===== src/rtl/multiplier_control_pkg.sv =====
// Shared types and constants for the shift-add multiplier control slice.
// Latency: n/a (declarations only).
// Backpressure: n/a.
//
// Contents: ctrl_state_t (sequencer states), MULT_WIDTH (default operand width).
package mult_pkg;

  localparam int MULT_WIDTH = 8;

  typedef enum logic [2:0] {
    IDLE,
    START,
    ADD,
    SHIFT,
    HOLD
  } ctrl_state_t;

endpackage


===== src/rtl/multiplier_control_if.sv =====
// Button/datapath bundle between the input synchronizers, the sequencer and the datapath.
// Latency: n/a (wires only).
// Backpressure: none; strobes are single-cycle commands with no acknowledge.
//
// master: drives Run, ClearA_LoadB, M (and Step when MULT_CTRL_STEP_EN), reads strobes/status.
// slave : the controller; reads buttons and M, drives Ld_B/Clr_A/Add/Sub/Shift/Busy/Done/Count.
interface multiplier_control_if #(
  parameter int CNT_W = 3
);
  logic             Run;
  logic             ClearA_LoadB;
  logic             M;
`ifdef MULT_CTRL_STEP_EN
  logic             Step;
`endif
  logic             Ld_B;
  logic             Clr_A;
  logic             Add;
  logic             Sub;
  logic             Shift;
  logic             Busy;
  logic             Done;
  logic [CNT_W-1:0] Count;

`ifdef MULT_CTRL_STEP_EN
  modport master (
    output Run, ClearA_LoadB, M, Step,
    input  Ld_B, Clr_A, Add, Sub, Shift, Busy, Done, Count
  );
  modport slave (
    input  Run, ClearA_LoadB, M, Step,
    output Ld_B, Clr_A, Add, Sub, Shift, Busy, Done, Count
  );
`else
  modport master (
    output Run, ClearA_LoadB, M,
    input  Ld_B, Clr_A, Add, Sub, Shift, Busy, Done, Count
  );
  modport slave (
    input  Run, ClearA_LoadB, M,
    output Ld_B, Clr_A, Add, Sub, Shift, Busy, Done, Count
  );
`endif

endinterface


===== src/rtl/multiplier_control_edge_detect.sv =====
// Rising-edge detector for an already-synchronized button level.
// Latency: rise_o is combinational from sig_i (same cycle as the new level).
// Backpressure: none.
//
// Ports: clk_i, rst_ni (sync, active-low), sig_i (level), rise_o (one-cycle pulse).
// The delay flop resets to 1 so a button held through reset never looks like a press.
module edge_detect (
  input  logic clk_i,
  input  logic rst_ni,
  input  logic sig_i,
  output logic rise_o
);

  logic sig_q;

  always_ff @(posedge clk_i) begin
    if (!rst_ni) begin
      sig_q <= 1'b1;
    end else begin
      sig_q <= sig_i;
    end
  end

  assign rise_o = sig_i & ~sig_q;

endmodule


===== src/rtl/multiplier_control.sv =====
// Sequencer turning Run / ClearA_LoadB presses into shift-add multiplier datapath strobes.
// Latency: START one cycle after the Run edge, HOLD 1 + 2*WIDTH cycles after START.
// Backpressure: none; a new Run press is only honoured back in IDLE, ClearA_LoadB ignored while Busy.
//
// Ports: Clk, Reset_n (sync, active-low), bus (multiplier_control_if.slave).
// Optional: define MULT_CTRL_STEP_EN to single-step ADD/SHIFT phases on Step rising edges.
module multiplier_control
  import mult_pkg::*;
#(
  parameter int WIDTH = MULT_WIDTH,
  parameter int CNT_W = $clog2(WIDTH)
) (
  input  logic                 Clk,
  input  logic                 Reset_n,
  multiplier_control_if.slave  bus
);

  ctrl_state_t      state_q, state_d;
  logic [CNT_W-1:0] count_q, count_d;
  logic             run_rise;
  logic             adv;       // ADD/SHIFT may complete this cycle
  logic             last_iter; // sign bit of the multiplier

  edge_detect u_run_edge (
    .clk_i  (Clk),
    .rst_ni (Reset_n),
    .sig_i  (bus.Run),
    .rise_o (run_rise)
  );

`ifdef MULT_CTRL_STEP_EN
  logic step_rise;

  edge_detect u_step_edge (
    .clk_i  (Clk),
    .rst_ni (Reset_n),
    .sig_i  (bus.Step),
    .rise_o (step_rise)
  );

  assign adv = step_rise;
`else
  assign adv = 1'b1;
`endif

  assign last_iter = (count_q == CNT_W'(WIDTH - 1));

  // State register
  always_ff @(posedge Clk) begin
    if (!Reset_n) begin
      state_q <= IDLE;
      count_q <= '0;
    end else begin
      state_q <= state_d;
      count_q <= count_d;
    end
  end

  // Next-state logic
  always_comb begin
    state_d = state_q;
    count_d = count_q;
    unique case (state_q)
      IDLE: begin
        // a load request masks a simultaneous Run press
        if (!bus.ClearA_LoadB && run_rise) state_d = START;
      end
      START: begin
        count_d = '0;
        state_d = ADD;
      end
      ADD: begin
        if (adv) state_d = SHIFT;
      end
      SHIFT: begin
        if (adv) begin
          if (last_iter) begin
            count_d = '0;
            state_d = HOLD;
          end else begin
            count_d = count_q + CNT_W'(1);
            state_d = ADD;
          end
        end
      end
      HOLD: begin
        if (!bus.Run) state_d = IDLE;
      end
      default: state_d = IDLE;
    endcase
  end

  // Output decode
  logic ld_b, clr_a, add, sub, shift, busy, done;

  always_comb begin
    ld_b  = 1'b0;
    clr_a = 1'b0;
    add   = 1'b0;
    sub   = 1'b0;
    shift = 1'b0;
    busy  = 1'b0;
    done  = 1'b0;
    unique case (state_q)
      IDLE:  ld_b = bus.ClearA_LoadB;
      START: begin
        clr_a = 1'b1;
        busy  = 1'b1;
      end
      ADD: begin
        // the final bit carries negative weight in two's complement
        add  = adv & bus.M & ~last_iter;
        sub  = adv & bus.M & last_iter;
        busy = 1'b1;
      end
      SHIFT: begin
        shift = adv;
        busy  = 1'b1;
      end
      HOLD: begin
        done = 1'b1;
        ld_b = bus.ClearA_LoadB;
      end
      default: ;
    endcase
  end

  assign bus.Ld_B  = ld_b;
  assign bus.Clr_A = clr_a;
  assign bus.Add   = add;
  assign bus.Sub   = sub;
  assign bus.Shift = shift;
  assign bus.Busy  = busy;
  assign bus.Done  = done;
  assign bus.Count = count_q;

endmodule

===== src/flat_wrapper.sv =====
// flat-port wrapper written by rule: the top's interface ports become plain ports
module multiplier_control_flat import mult_pkg::*;
#(
  parameter int WIDTH = MULT_WIDTH,
  parameter int CNT_W = $clog2(WIDTH)
)
  (Clk, Reset_n, bus_Run, bus_ClearA_LoadB, bus_M, bus_Ld_B, bus_Clr_A, bus_Add, bus_Sub, bus_Shift, bus_Busy, bus_Done, bus_Count);
  multiplier_control_if #(.CNT_W(CNT_W)) bus_i ();
  input  logic Clk;
  input  logic Reset_n;
  input wire logic [$bits(bus_i.Run)-1:0] bus_Run;
  input wire logic [$bits(bus_i.ClearA_LoadB)-1:0] bus_ClearA_LoadB;
  input wire logic [$bits(bus_i.M)-1:0] bus_M;
  output wire logic [$bits(bus_i.Ld_B)-1:0] bus_Ld_B;
  output wire logic [$bits(bus_i.Clr_A)-1:0] bus_Clr_A;
  output wire logic [$bits(bus_i.Add)-1:0] bus_Add;
  output wire logic [$bits(bus_i.Sub)-1:0] bus_Sub;
  output wire logic [$bits(bus_i.Shift)-1:0] bus_Shift;
  output wire logic [$bits(bus_i.Busy)-1:0] bus_Busy;
  output wire logic [$bits(bus_i.Done)-1:0] bus_Done;
  output wire logic [$bits(bus_i.Count)-1:0] bus_Count;
  assign bus_i.Run = bus_Run;
  assign bus_i.ClearA_LoadB = bus_ClearA_LoadB;
  assign bus_i.M = bus_M;
  assign bus_Ld_B = bus_i.Ld_B;
  assign bus_Clr_A = bus_i.Clr_A;
  assign bus_Add = bus_i.Add;
  assign bus_Sub = bus_i.Sub;
  assign bus_Shift = bus_i.Shift;
  assign bus_Busy = bus_i.Busy;
  assign bus_Done = bus_i.Done;
  assign bus_Count = bus_i.Count;
  multiplier_control #(.WIDTH(WIDTH), .CNT_W(CNT_W)) u_core (.Clk(Clk), .Reset_n(Reset_n), .bus(bus_i));
endmodule

===== config.mk =====
export PLATFORM = asap7
export DESIGN_NAME = multiplier_control_flat
export DESIGN_NICKNAME = d
export VERILOG_FILES = /design/src/rtl/multiplier_control_pkg.sv /design/src/rtl/multiplier_control_if.sv /design/src/rtl/multiplier_control_edge_detect.sv /design/src/rtl/multiplier_control.sv /design/src/flat_wrapper.sv
export SDC_FILE = /design/constraint.sdc
export NUM_CORES = 1
export LEC_CHECK = 0
export BUFFER_PORTS_ARGS = -buffer_cell BUFx2_ASAP7_75t_R
export CORE_AREA = 2.5 2.5 6.6 6.8
export CORNER = BC
export CTS_BUF_LIST = BUFx16f_ASAP7_75t_R
export DETAILED_ROUTE_END_ITERATION = 8
export DIE_AREA = 0 0 9.1 9.3
export MAX_ROUTING_LAYER = M5
export PLACE_DENSITY = 0.71
export SETUP_SLACK_MARGIN = 10.0
export SLEW_MARGIN = 30
export SYNTH_ARGS = -nofsm -noshare
export SYNTH_HDL_FRONTEND = slang
export SYNTH_SLANG_ARGS = --single-unit
export TNS_END_PERCENT = 10

===== constraint.sdc =====
# times in ps, capacitances in fF
create_clock -name Clk -period 140 [get_ports Clk]
set_input_delay 7 -clock Clk [delete_from_list [all_inputs] [get_ports Clk]]
set_output_delay 7 -clock Clk [all_outputs]
set_load 2 [all_outputs]

# Word-level counts from Yosys, hierarchy flattened
# Cells that the tools add are included.
[word_totals] ff_bits=7 inputBits=5
[classes] n_mux=13 bitwise=5 eq_ne=7 reduce_logical=7 add_sub_neg=1
[ops] cell="$pmux W3 S5" count=1
[ops] cell="$mux W3" count=4
[ops] cell="$mux W1" count=7
[ops] cell="$eq A3 B2 Y1 const B" count=2
[ops] cell="$eq A3 B3 Y1 const B" count=2
[ops] cell="$pmux W3 S2" count=1
[ops] cell="$add A3 B1 Y3 const B" count=1
[ops] cell="$and A1 B1 Y1" count=3
[ops] cell="$eq A3 B1 Y1 const B" count=1
[ops] cell="$logic_not A3 Y1" count=1
[ops] cell="$reduce_or A3 Y1" count=1
[ops] cell="$ne A2 B1 Y1 const B" count=1
[ops] cell="$ne A2 B2 Y1 const B" count=1
[ops] cell="$not A1 Y1" count=2
[ops] cell="$reduce_and A2 Y1" count=1
[ops] cell="$reduce_bool A2 Y1" count=1
[ops] cell="$reduce_or A2 Y1" count=1
[ops] cell="$logic_and A1 B1 Y1" count=1
[ops] cell="$logic_not A1 Y1" count=1

# Longest topological paths before layout
# Gate-level depths: netlist of the first run.
[logic_depth] ltp_word=5 depth_mapped=4 mapped_depth_nobuf=3

# Hierarchy
# A second synthesis of the first run with hierarchy kept.
[unflattened] hier_cells=49 hier_area_um2=5.715
[modules_own_cells] mod="multiplier_control" instances=1 cells_each=45 seq_area_each_um2=1.750 area_per_inst_um2=5.074
[modules_own_cells] mod="edge_detect" instances=1 cells_each=4 seq_area_each_um2=0.292 area_per_inst_um2=0.642

# Worst setup path after synthesis of the first run
# Ideal clock, no wire load.
[synth_timing] kind="register -> register" startpoint="register u_core.state_q[1]" endpoint="register u_core.count_q[1] (netlist: u_core.bus.Count[1])" setup_time_ps=15.1 required_ps=124.9 path_slack_ps=3.6 arrival_time_ps=121.2 path_stages_with_launch=4 path_cell_list="DFFHQNx1 INVx3 AND5x1 OA31x2"
[synth_via] elab_chain_len=2
[synth_lines] element="start, declared" line_no="multiplier_control.sv:18" text="ctrl_state_t state_q, state_d;"
[synth_lines] element="start signal, assigned" line_no="multiplier_control.sv:54" text="state_q <= state_d;"
[synth_lines] element="$eq A3 B2 Y1 / $eq A3 B1 Y1 (equally long branches)" line_no="multiplier_control.sv:63" text="unique case (state_q)"
[synth_lines] element="$pmux W3 S2 / $reduce_bool A2 Y1 (equally long branches)"
[synth_lines] element="end signal, assigned" line_no="multiplier_control.sv:55" text="count_q <= count_d;"
[synth_lines] element="end, declared" line_no="multiplier_control.sv:19" text="logic [CNT_W-1:0] count_q, count_d;"
# Several ways; a longest one is shown, not always the timed one.
# A chain may end at the register's enable or synchronous reset.

# Final worst setup path of the first run
[layout_timing] startpoint="register u_core.count_q[1] (netlist: u_core.bus.Count[1])" endpoint="output bus_Sub"
[layout_via] elab_chain_len=3
[layout_lines] element="$eq A3 B3 Y1" line_no="multiplier_control.sv:46" text="assign last_iter = (count_q == CNT_W'(WIDTH - 1));"
[layout_lines] element="$and A1 B1 Y1" line_no="multiplier_control.sv:113" text="sub = adv & bus.M & last_iter;"
[layout_lines] element="$mux W1" line_no="multiplier_control.sv:104" text="unique case (state_q)"
[layout_lines] element="end, declared" line_no="flat_wrapper.sv:17" text="output wire logic [$bits(bus_i.Sub)-1:0] bus_Sub;"
# Every way passes these cells.

==> impl_results.md, run 1 <==
- Die Area: 84.6 um2
- Chip Height: 9.30 um
- Vias: 517
- Clock sinks: 7
- Initial core utilization: 38.7%
- Share of cells above drive strength 1: 66.2%
- PortBufs: 14
- Root buf cell: BUFx16f
- Startpoint types: flip-flop
- Clk slew on worst S/H paths: 6 ps
- Clock Path Buffers: 2
- Max_cap viols: 0
- H-Tree Depth: 1
- Core Util, Final: 60.4%
- Fin. Hold Viols: 0
- Synth warn: 1
- DRC Markers: 0
- Synth area leaders: DFFHQNx1, OA31x2, AND3x1, AND5x1, AND5x2
- Syn avg cell area: 0.141 um2
- Initial drt markers: 6
- Placed instance count: 92
- Mapped Area: 6.34 um2
- TritonCTS Buffers: 3
- Vias in the first global route: 496
- Tcrit/Tclk final: 106%
- Largest family of logic cells by synthesized area: simple AND/OR/NAND/NOR gates
- Top-area cell type share of the netlist area: 32.2%
- Fin Hold WS: 2.13 ps
- Layout area overhead: 56.3%
- Gr usage total: 3.13%
- Area share of fa/ha/maj cells after synthesis: 0%
- Synth Net Count: 50
- Status: finished with violations
- Syn Inst Count: 45
- Routability cong.: 0.458
- RSZ-0062 raised after global routing: yes
- DPL Wire Length: 118 um
- Crit path DAT: 141 ps
- WL per Instance: 1.55 um
- Worst-Margin Slew: 33.4 ps
- WS Path Type: flip-flop to output port
- Critical path fanouts, max: 3
- Xor and xnor area share after synthesis: 0%
- Unique masters post-synth: 22
- Post-DP Area: 8.34 um2
- Register area share after synthesis: 32.2%
- HP Class: primary input to flip-flop
- Clk_skew: 0.554 ps
- Final Worst Setup Slack: -7.99 ps
- Non-filler cells, final: 101
- Maximum VDD drop: 16.0 mV
- Number of cell rows: 15
- Wirelength, routed: 157 um
- # diodes: 0
- Post-synthesis simple-gate area fraction: 36.8%
- Setup crit end kind: output port
- Die width: 9.10 um
- Failing checks: negative setup slack
- First-pass GRT wire length: 247 um
- Core Region: 16.4 um2
- Slew Limit Headroom: 89.6%
- Routed Antenna Nets: 0
- Area leader, netlist: DFFHQNx1
- # setup viols final: 2
- Fmax: 6.76 GHz
- CTS tree: done
- Post-route cell area: 9.91 um2
- Minimum clock period: 148 ps
- Pleak: 7.34 nW
- Vias per inst: 5.12
- #FFs+latches synth: 7
- Required @ worst endpoint: 133 ps
- # IOs: 15
- Layout net count: 77
- Pwr dens: 34,900 nW/um2
- Final-report max-slew violation count: 0
- Gr ovfl total: 0
- Compound-Gate Fraction of Synth Area: 17.9%
- Total power: 0.346 mW
- Largest net degree at the start of global routing: 9
- Drt pass-1 iters: 2
- Clk Latency, worst-skew pair: 26 ps
==> cells in the final DEF (no fill, tap or decap) <==
master	netlist	final
INVx2	1	2
OR3x1	3	3
AO33x2	1	1
OA211x2	2	2
AND4x2	2	2
INVx1	5	5
AND5x2	1	1
NAND2x1	2	2
NOR2x1	1	1
OA31x2	2	2
OA21x2	2	2
NAND2x2	1	1
INVx3	2	2
DFFHQNx2	0	2
NOR2x2	1	1
DFFHQNx1	7	5
OAI21x1	1	1
BUFx6f	1	2
BUFx2	0	11
AND3x4	1	1
AND5x1	3	3
BUFx3	0	11
BUFx16f	0	3
AND3x1	4	4
AND2x2	1	1
==> critical path, stage by stage, from the launching register on <==
cell	delay (ps)
DFFHQNx1	37
OR3x1	29
INVx2	10
AND5x2	23
BUFx3	14
==> per-layer routing <==
layer	wire length, um	up-vias	track usage, %
M7	0	-	-
M6	0	0	-
M5	8	0	1.29
M4	16	9	1.39
M3	80	22	4.76
M2	51	271	4.34
M1	-	215	-
==> cells by family after synthesis <==
family | count (synthesis)
AND/OR/NAND/NOR | 20
buffers and inverters | 10
AO/OA/AOI/OAI | 8
flip-flops | 7
==> final timing paths <==
path | to | slack (ps) | startpoint | cells after the start
worst max-delay path | bus_Sub | -8 | u_core.bus.Count[1] | 4
worst min-delay path | u_core.state_q[2] | 2 | bus_Run | 2
worst max register to register | u_core.bus.Count[1] | 11 | u_core.state_q[1] | 3
worst min register to register | u_core.state_q[0] | 55 | u_core.u_run_edge.sig_q | 3
==> where the power goes <==
group | total [mW] | leakage (nW) | internal (mW) | switching, mW
Clock | 0.242 | 0.995 | 0.196 | 0.0460
Sequential | 0.0811 | 1.22 | 0.0788 | 0.00236
Combinational | 0.0230 | 5.12 | 0.0116 | 0.0113
==> sequential cells by signal (all words and copies together), names as in the netlist <==
signal                   count
u_core.state_q               3
u_core.u_run_edge.sig_q      1
u_core.bus.Count             3
==> what timing repair did <==
item / in CTS / in global routing
hold endpoints to repair: 1 / 0
pin swaps: 4 / 1
setup buffers: 3 / 0
setup endpoints to repair: 8 / 9
resized for setup: 6 / 2
hold buffers: 2 / 0
==> through the flow <==
step | setup TNS [ps] | setup WS [ps]
global route | -22.4 | -10.9
detailed placement | 0 | 7.12
CTS | -17.3 | -11.0
global placement | 0 | 8.87
finish | -14.4 | -7.99
floorplan | 0 | 7.85
==> Yosys cell counts, drive strengths merged <==
| library cell | n |
|---|---|
| OA31 | 2 |
| BUF | 2 |
| OA21 | 2 |
| DFFHQN | 7 |
| OA211 | 2 |
| INV | 8 |
| NOR2 | 2 |
| AND2 | 1 |
| AND3 | 5 |
| OR3 | 3 |
| NAND2 | 3 |
| OAI21 | 1 |
| AND4 | 2 |
| AO33 | 1 |
| AND5 | 4 |
==> area by class of cell <==
class                   instances  area, um2
repair buffers                 24       2.06
fillers                        89       6.49
flip-flops and latches          7       2.07
multi-input cells              28       3.47
well taps                      30      0.875
inverters                       8      0.437
clock buffers                   3      0.962
clock inverters                 1     0.0437
No activity file was read; power rests on OpenSTA's default activity.
==> run 2, diff against run 1 <==
--- a/config.mk
+++ b/config.mk
@@ -12,7 +12,7 @@
 export DETAILED_ROUTE_END_ITERATION = 8
 export DIE_AREA = 0 0 9.1 9.3
 export MAX_ROUTING_LAYER = M5
-export PLACE_DENSITY = 0.71
+export PLACE_DENSITY = 0.67
 export SETUP_SLACK_MARGIN = 10.0
 export SLEW_MARGIN = 30
 export SYNTH_ARGS = -nofsm -noshare
==> constraint.sdc (replaced) <==
# times in ps, capacitances in fF
create_clock -name Clk -period 140 [get_ports Clk]
set_input_delay 28 -clock Clk [delete_from_list [all_inputs] [get_ports Clk]]
set_output_delay 28 -clock Clk [all_outputs]
set_load 2 [all_outputs]
==> run 2 against run 1 <==
The flow still finishes with violations (negative setup slack). Fmax shrank 13%. Non-clock buffer count grew 1. Design area grew 6.2%. Critical endpoint unchanged. Highest routed layer unchanged.
==> impl_results.md, run 2 (synthesized netlist as in run 1, its figures left out) <==
- Status: finished with violations
- Failing checks: negative setup slack
- Vias in the first global route: 521 (+5.0%)
- DP Worst Slack: -1.60 ps (-8.73 ps)
- Pwr dens: 33,100 nW/um2 (-5.1%)
- Die Area: 84.6 um2 (unchanged)
- Initial drt markers: 20 (+14)
- # setup viols final: 7 (+5)
- Initial core utilization: 38.7% (unchanged)
- Clk_skew: 0.805 ps (+0.252 ps)
- Slew Limit Headroom: 89.7% (+0.18 points)
- Number of cell rows: 15 (unchanged)
- Share of cells above drive strength 1: 68.1% (+1.9 points)
- HP Class: primary input to flip-flop
- DPL Wire Length: 122 um (+2.8%)
- Required @ worst endpoint: 112 ps (-21 ps)
- Fin. Hold Viols: 0 (unchanged)
- Crit path DAT: 143 ps (+2 ps)
- Critical path fanouts, max: 2 (-1)
- Tcrit/Tclk final: 122% (+16 points)
- Gr usage total: 3.33% (+0.19 points)
- Post-DP Area: 8.66 um2 (+3.8%)
- Max_cap viols: 0 (unchanged)
- # IOs: 15 (unchanged)
- WL per Instance: 1.65 um (+6.0%)
- Clk slew on worst S/H paths: 6 ps (about the same)
- Most frequent cells in the layout: BUFx3, BUFx2, BUFx6f, DFFHQNx1
- Core Region: 16.4 um2 (unchanged)
- First-pass GRT wire length: 257 um (+4.0%)
- H-Tree Depth: 1 (unchanged)
- Fin Hold WS: 15.4 ps (+13.3 ps)
- Startpoint types: flip-flop
- Total power: 0.349 mW (+0.73%)
- Vias per inst: 5.06 (-1.2%)
- # diodes: 0 (unchanged)
- Gr ovfl total: 0 (unchanged)
- Largest net degree at the start of global routing: 11 (+2)
- PortBufs: 14 (unchanged)
- Final-report max-slew violation count: 0 (unchanged)
- Final Worst Setup Slack: -31.0 ps (-23.1 ps)
- Clock Path Buffers: 2 (unchanged)
- Die width: 9.10 um (unchanged)
- Routability cong.: 0.442 (-3.6%)
- Routed Antenna Nets: 0 (unchanged)
- Chip Height: 9.30 um (unchanged)
- Minimum clock period: 171 ps (+23.1 ps)
- Fmax: 5.85 GHz (-13%)
- Worst-Margin Slew: 32.8 ps (-0.581 ps)
- RSZ-0062 raised after global routing: yes
- WS Path Type: flip-flop to output port
- Layout net count: 78 (+1.3%)
- CTS tree: done
- Vias: 516 (-0.19%)
- Setup crit end kind: output port
- Post-route cell area: 10.5 um2 (+6.2%)
- DRC Markers: 0 (unchanged)
- Clk Latency, worst-skew pair: 27 ps (about the same)
- Layout area overhead: 66.0%
- Clock sinks: 7 (unchanged)
- Filler Cell Count: 97 (+9.0%)
- Core Util, Final: 64.2% (+3.7 points)
- Maximum VDD drop: 10.0 mV (-37%)
- Pleak: 8.34 nW (+14%)
- Commonest non-fill, non-tap cell in the layout: BUFx3
- Root buf cell: BUFx16f
- Drt pass-1 iters: 2 (unchanged)
- TritonCTS Buffers: 3 (unchanged)
- Wirelength, routed: 168 um (+7.0%)
[run 2: cell count changes in the layout (fill, tap and decap cells not counted)]
cell,delta
BUFx6f,+4
AND5x2,+1
INVx1,-1
INVx4,+2
BUFx2,-5
DFFHQNx2,-1
INVx3,-1
BUFx3,+2
DFFHQNx1,+1
AND5x1,-1
[run 2: critical path: stages (launching register included)]
cell      delay (ps)
DFFHQNx2          41
OR3x1             25
INVx1             11
AND5x2            24
BUFx3             14
[run 2: metal layers]
layer | up-vias | track usage [%] | wire length (um)
M1 | 217 | - | -
M2 | 267 | 4.30 | 53
M3 | 20 | 5.22 | 89
M4 | 12 | 1.24 | 13
M5 | 0 | 1.72 | 12
M6 | 0 | - | 0
M7 | - | - | 0
[run 2: where the power goes]
group          switching, mW  internal (mW)  total [mW]
Combinational         0.0131         0.0116      0.0247
Sequential           0.00110         0.0785      0.0796
Clock                 0.0483          0.196       0.244
Total                 0.0625          0.286       0.349
[run 2: stage by stage]
| stage | cells | setup TNS (ps) |
|---|---|---|
| 2_1_floorplan | 45 | 0 |
| 3_3_place_gp | 95 | -1.01 |
| 3_5_place_dp | 95 | -2.28 |
| 4_1_cts | 100 | -130 |
| 5_1_grt | 102 | -157 |
| 6_report | 102 | -131 |
[run 2: layout make-up]
cell class,count,area [um2],share of cell area [%]
Multi-Input combinational cell,28,3.65,34.6
Sequential cell,7,2.06,19.5
Clock inverter,1,0.0437,0.416
Tap cell,30,0.875,8.31
Timing Repair Buffer,25,2.45,23.3
Clock buffer,3,0.962,9.14
Inverter,8,0.496,4.71
[run 2: what timing repair did]
| item | CTS | global route |
|---|---|---|
| setup endpoints to repair | 10 | 13 |
| resized for setup | 11 | 8 |
| setup buffers | 1 | 2 |
| hold buffers | 0 | 0 |
| pin swaps | 1 | 5 |
[run 2: worst paths after layout]
check | startpoint | to | slack, ps | cells after the start
setup / recovery | u_core.bus.Count[0] | bus_Sub | -31 | 4
hold / removal | Reset_n | u_core.u_run_edge.sig_q | 15 | 2
setup reg to reg | u_core.bus.Count[0] | u_core.state_q[2] | 6 | 5
hold reg to reg | u_core.state_q[0] | u_core.state_q[0] | 56 | 2
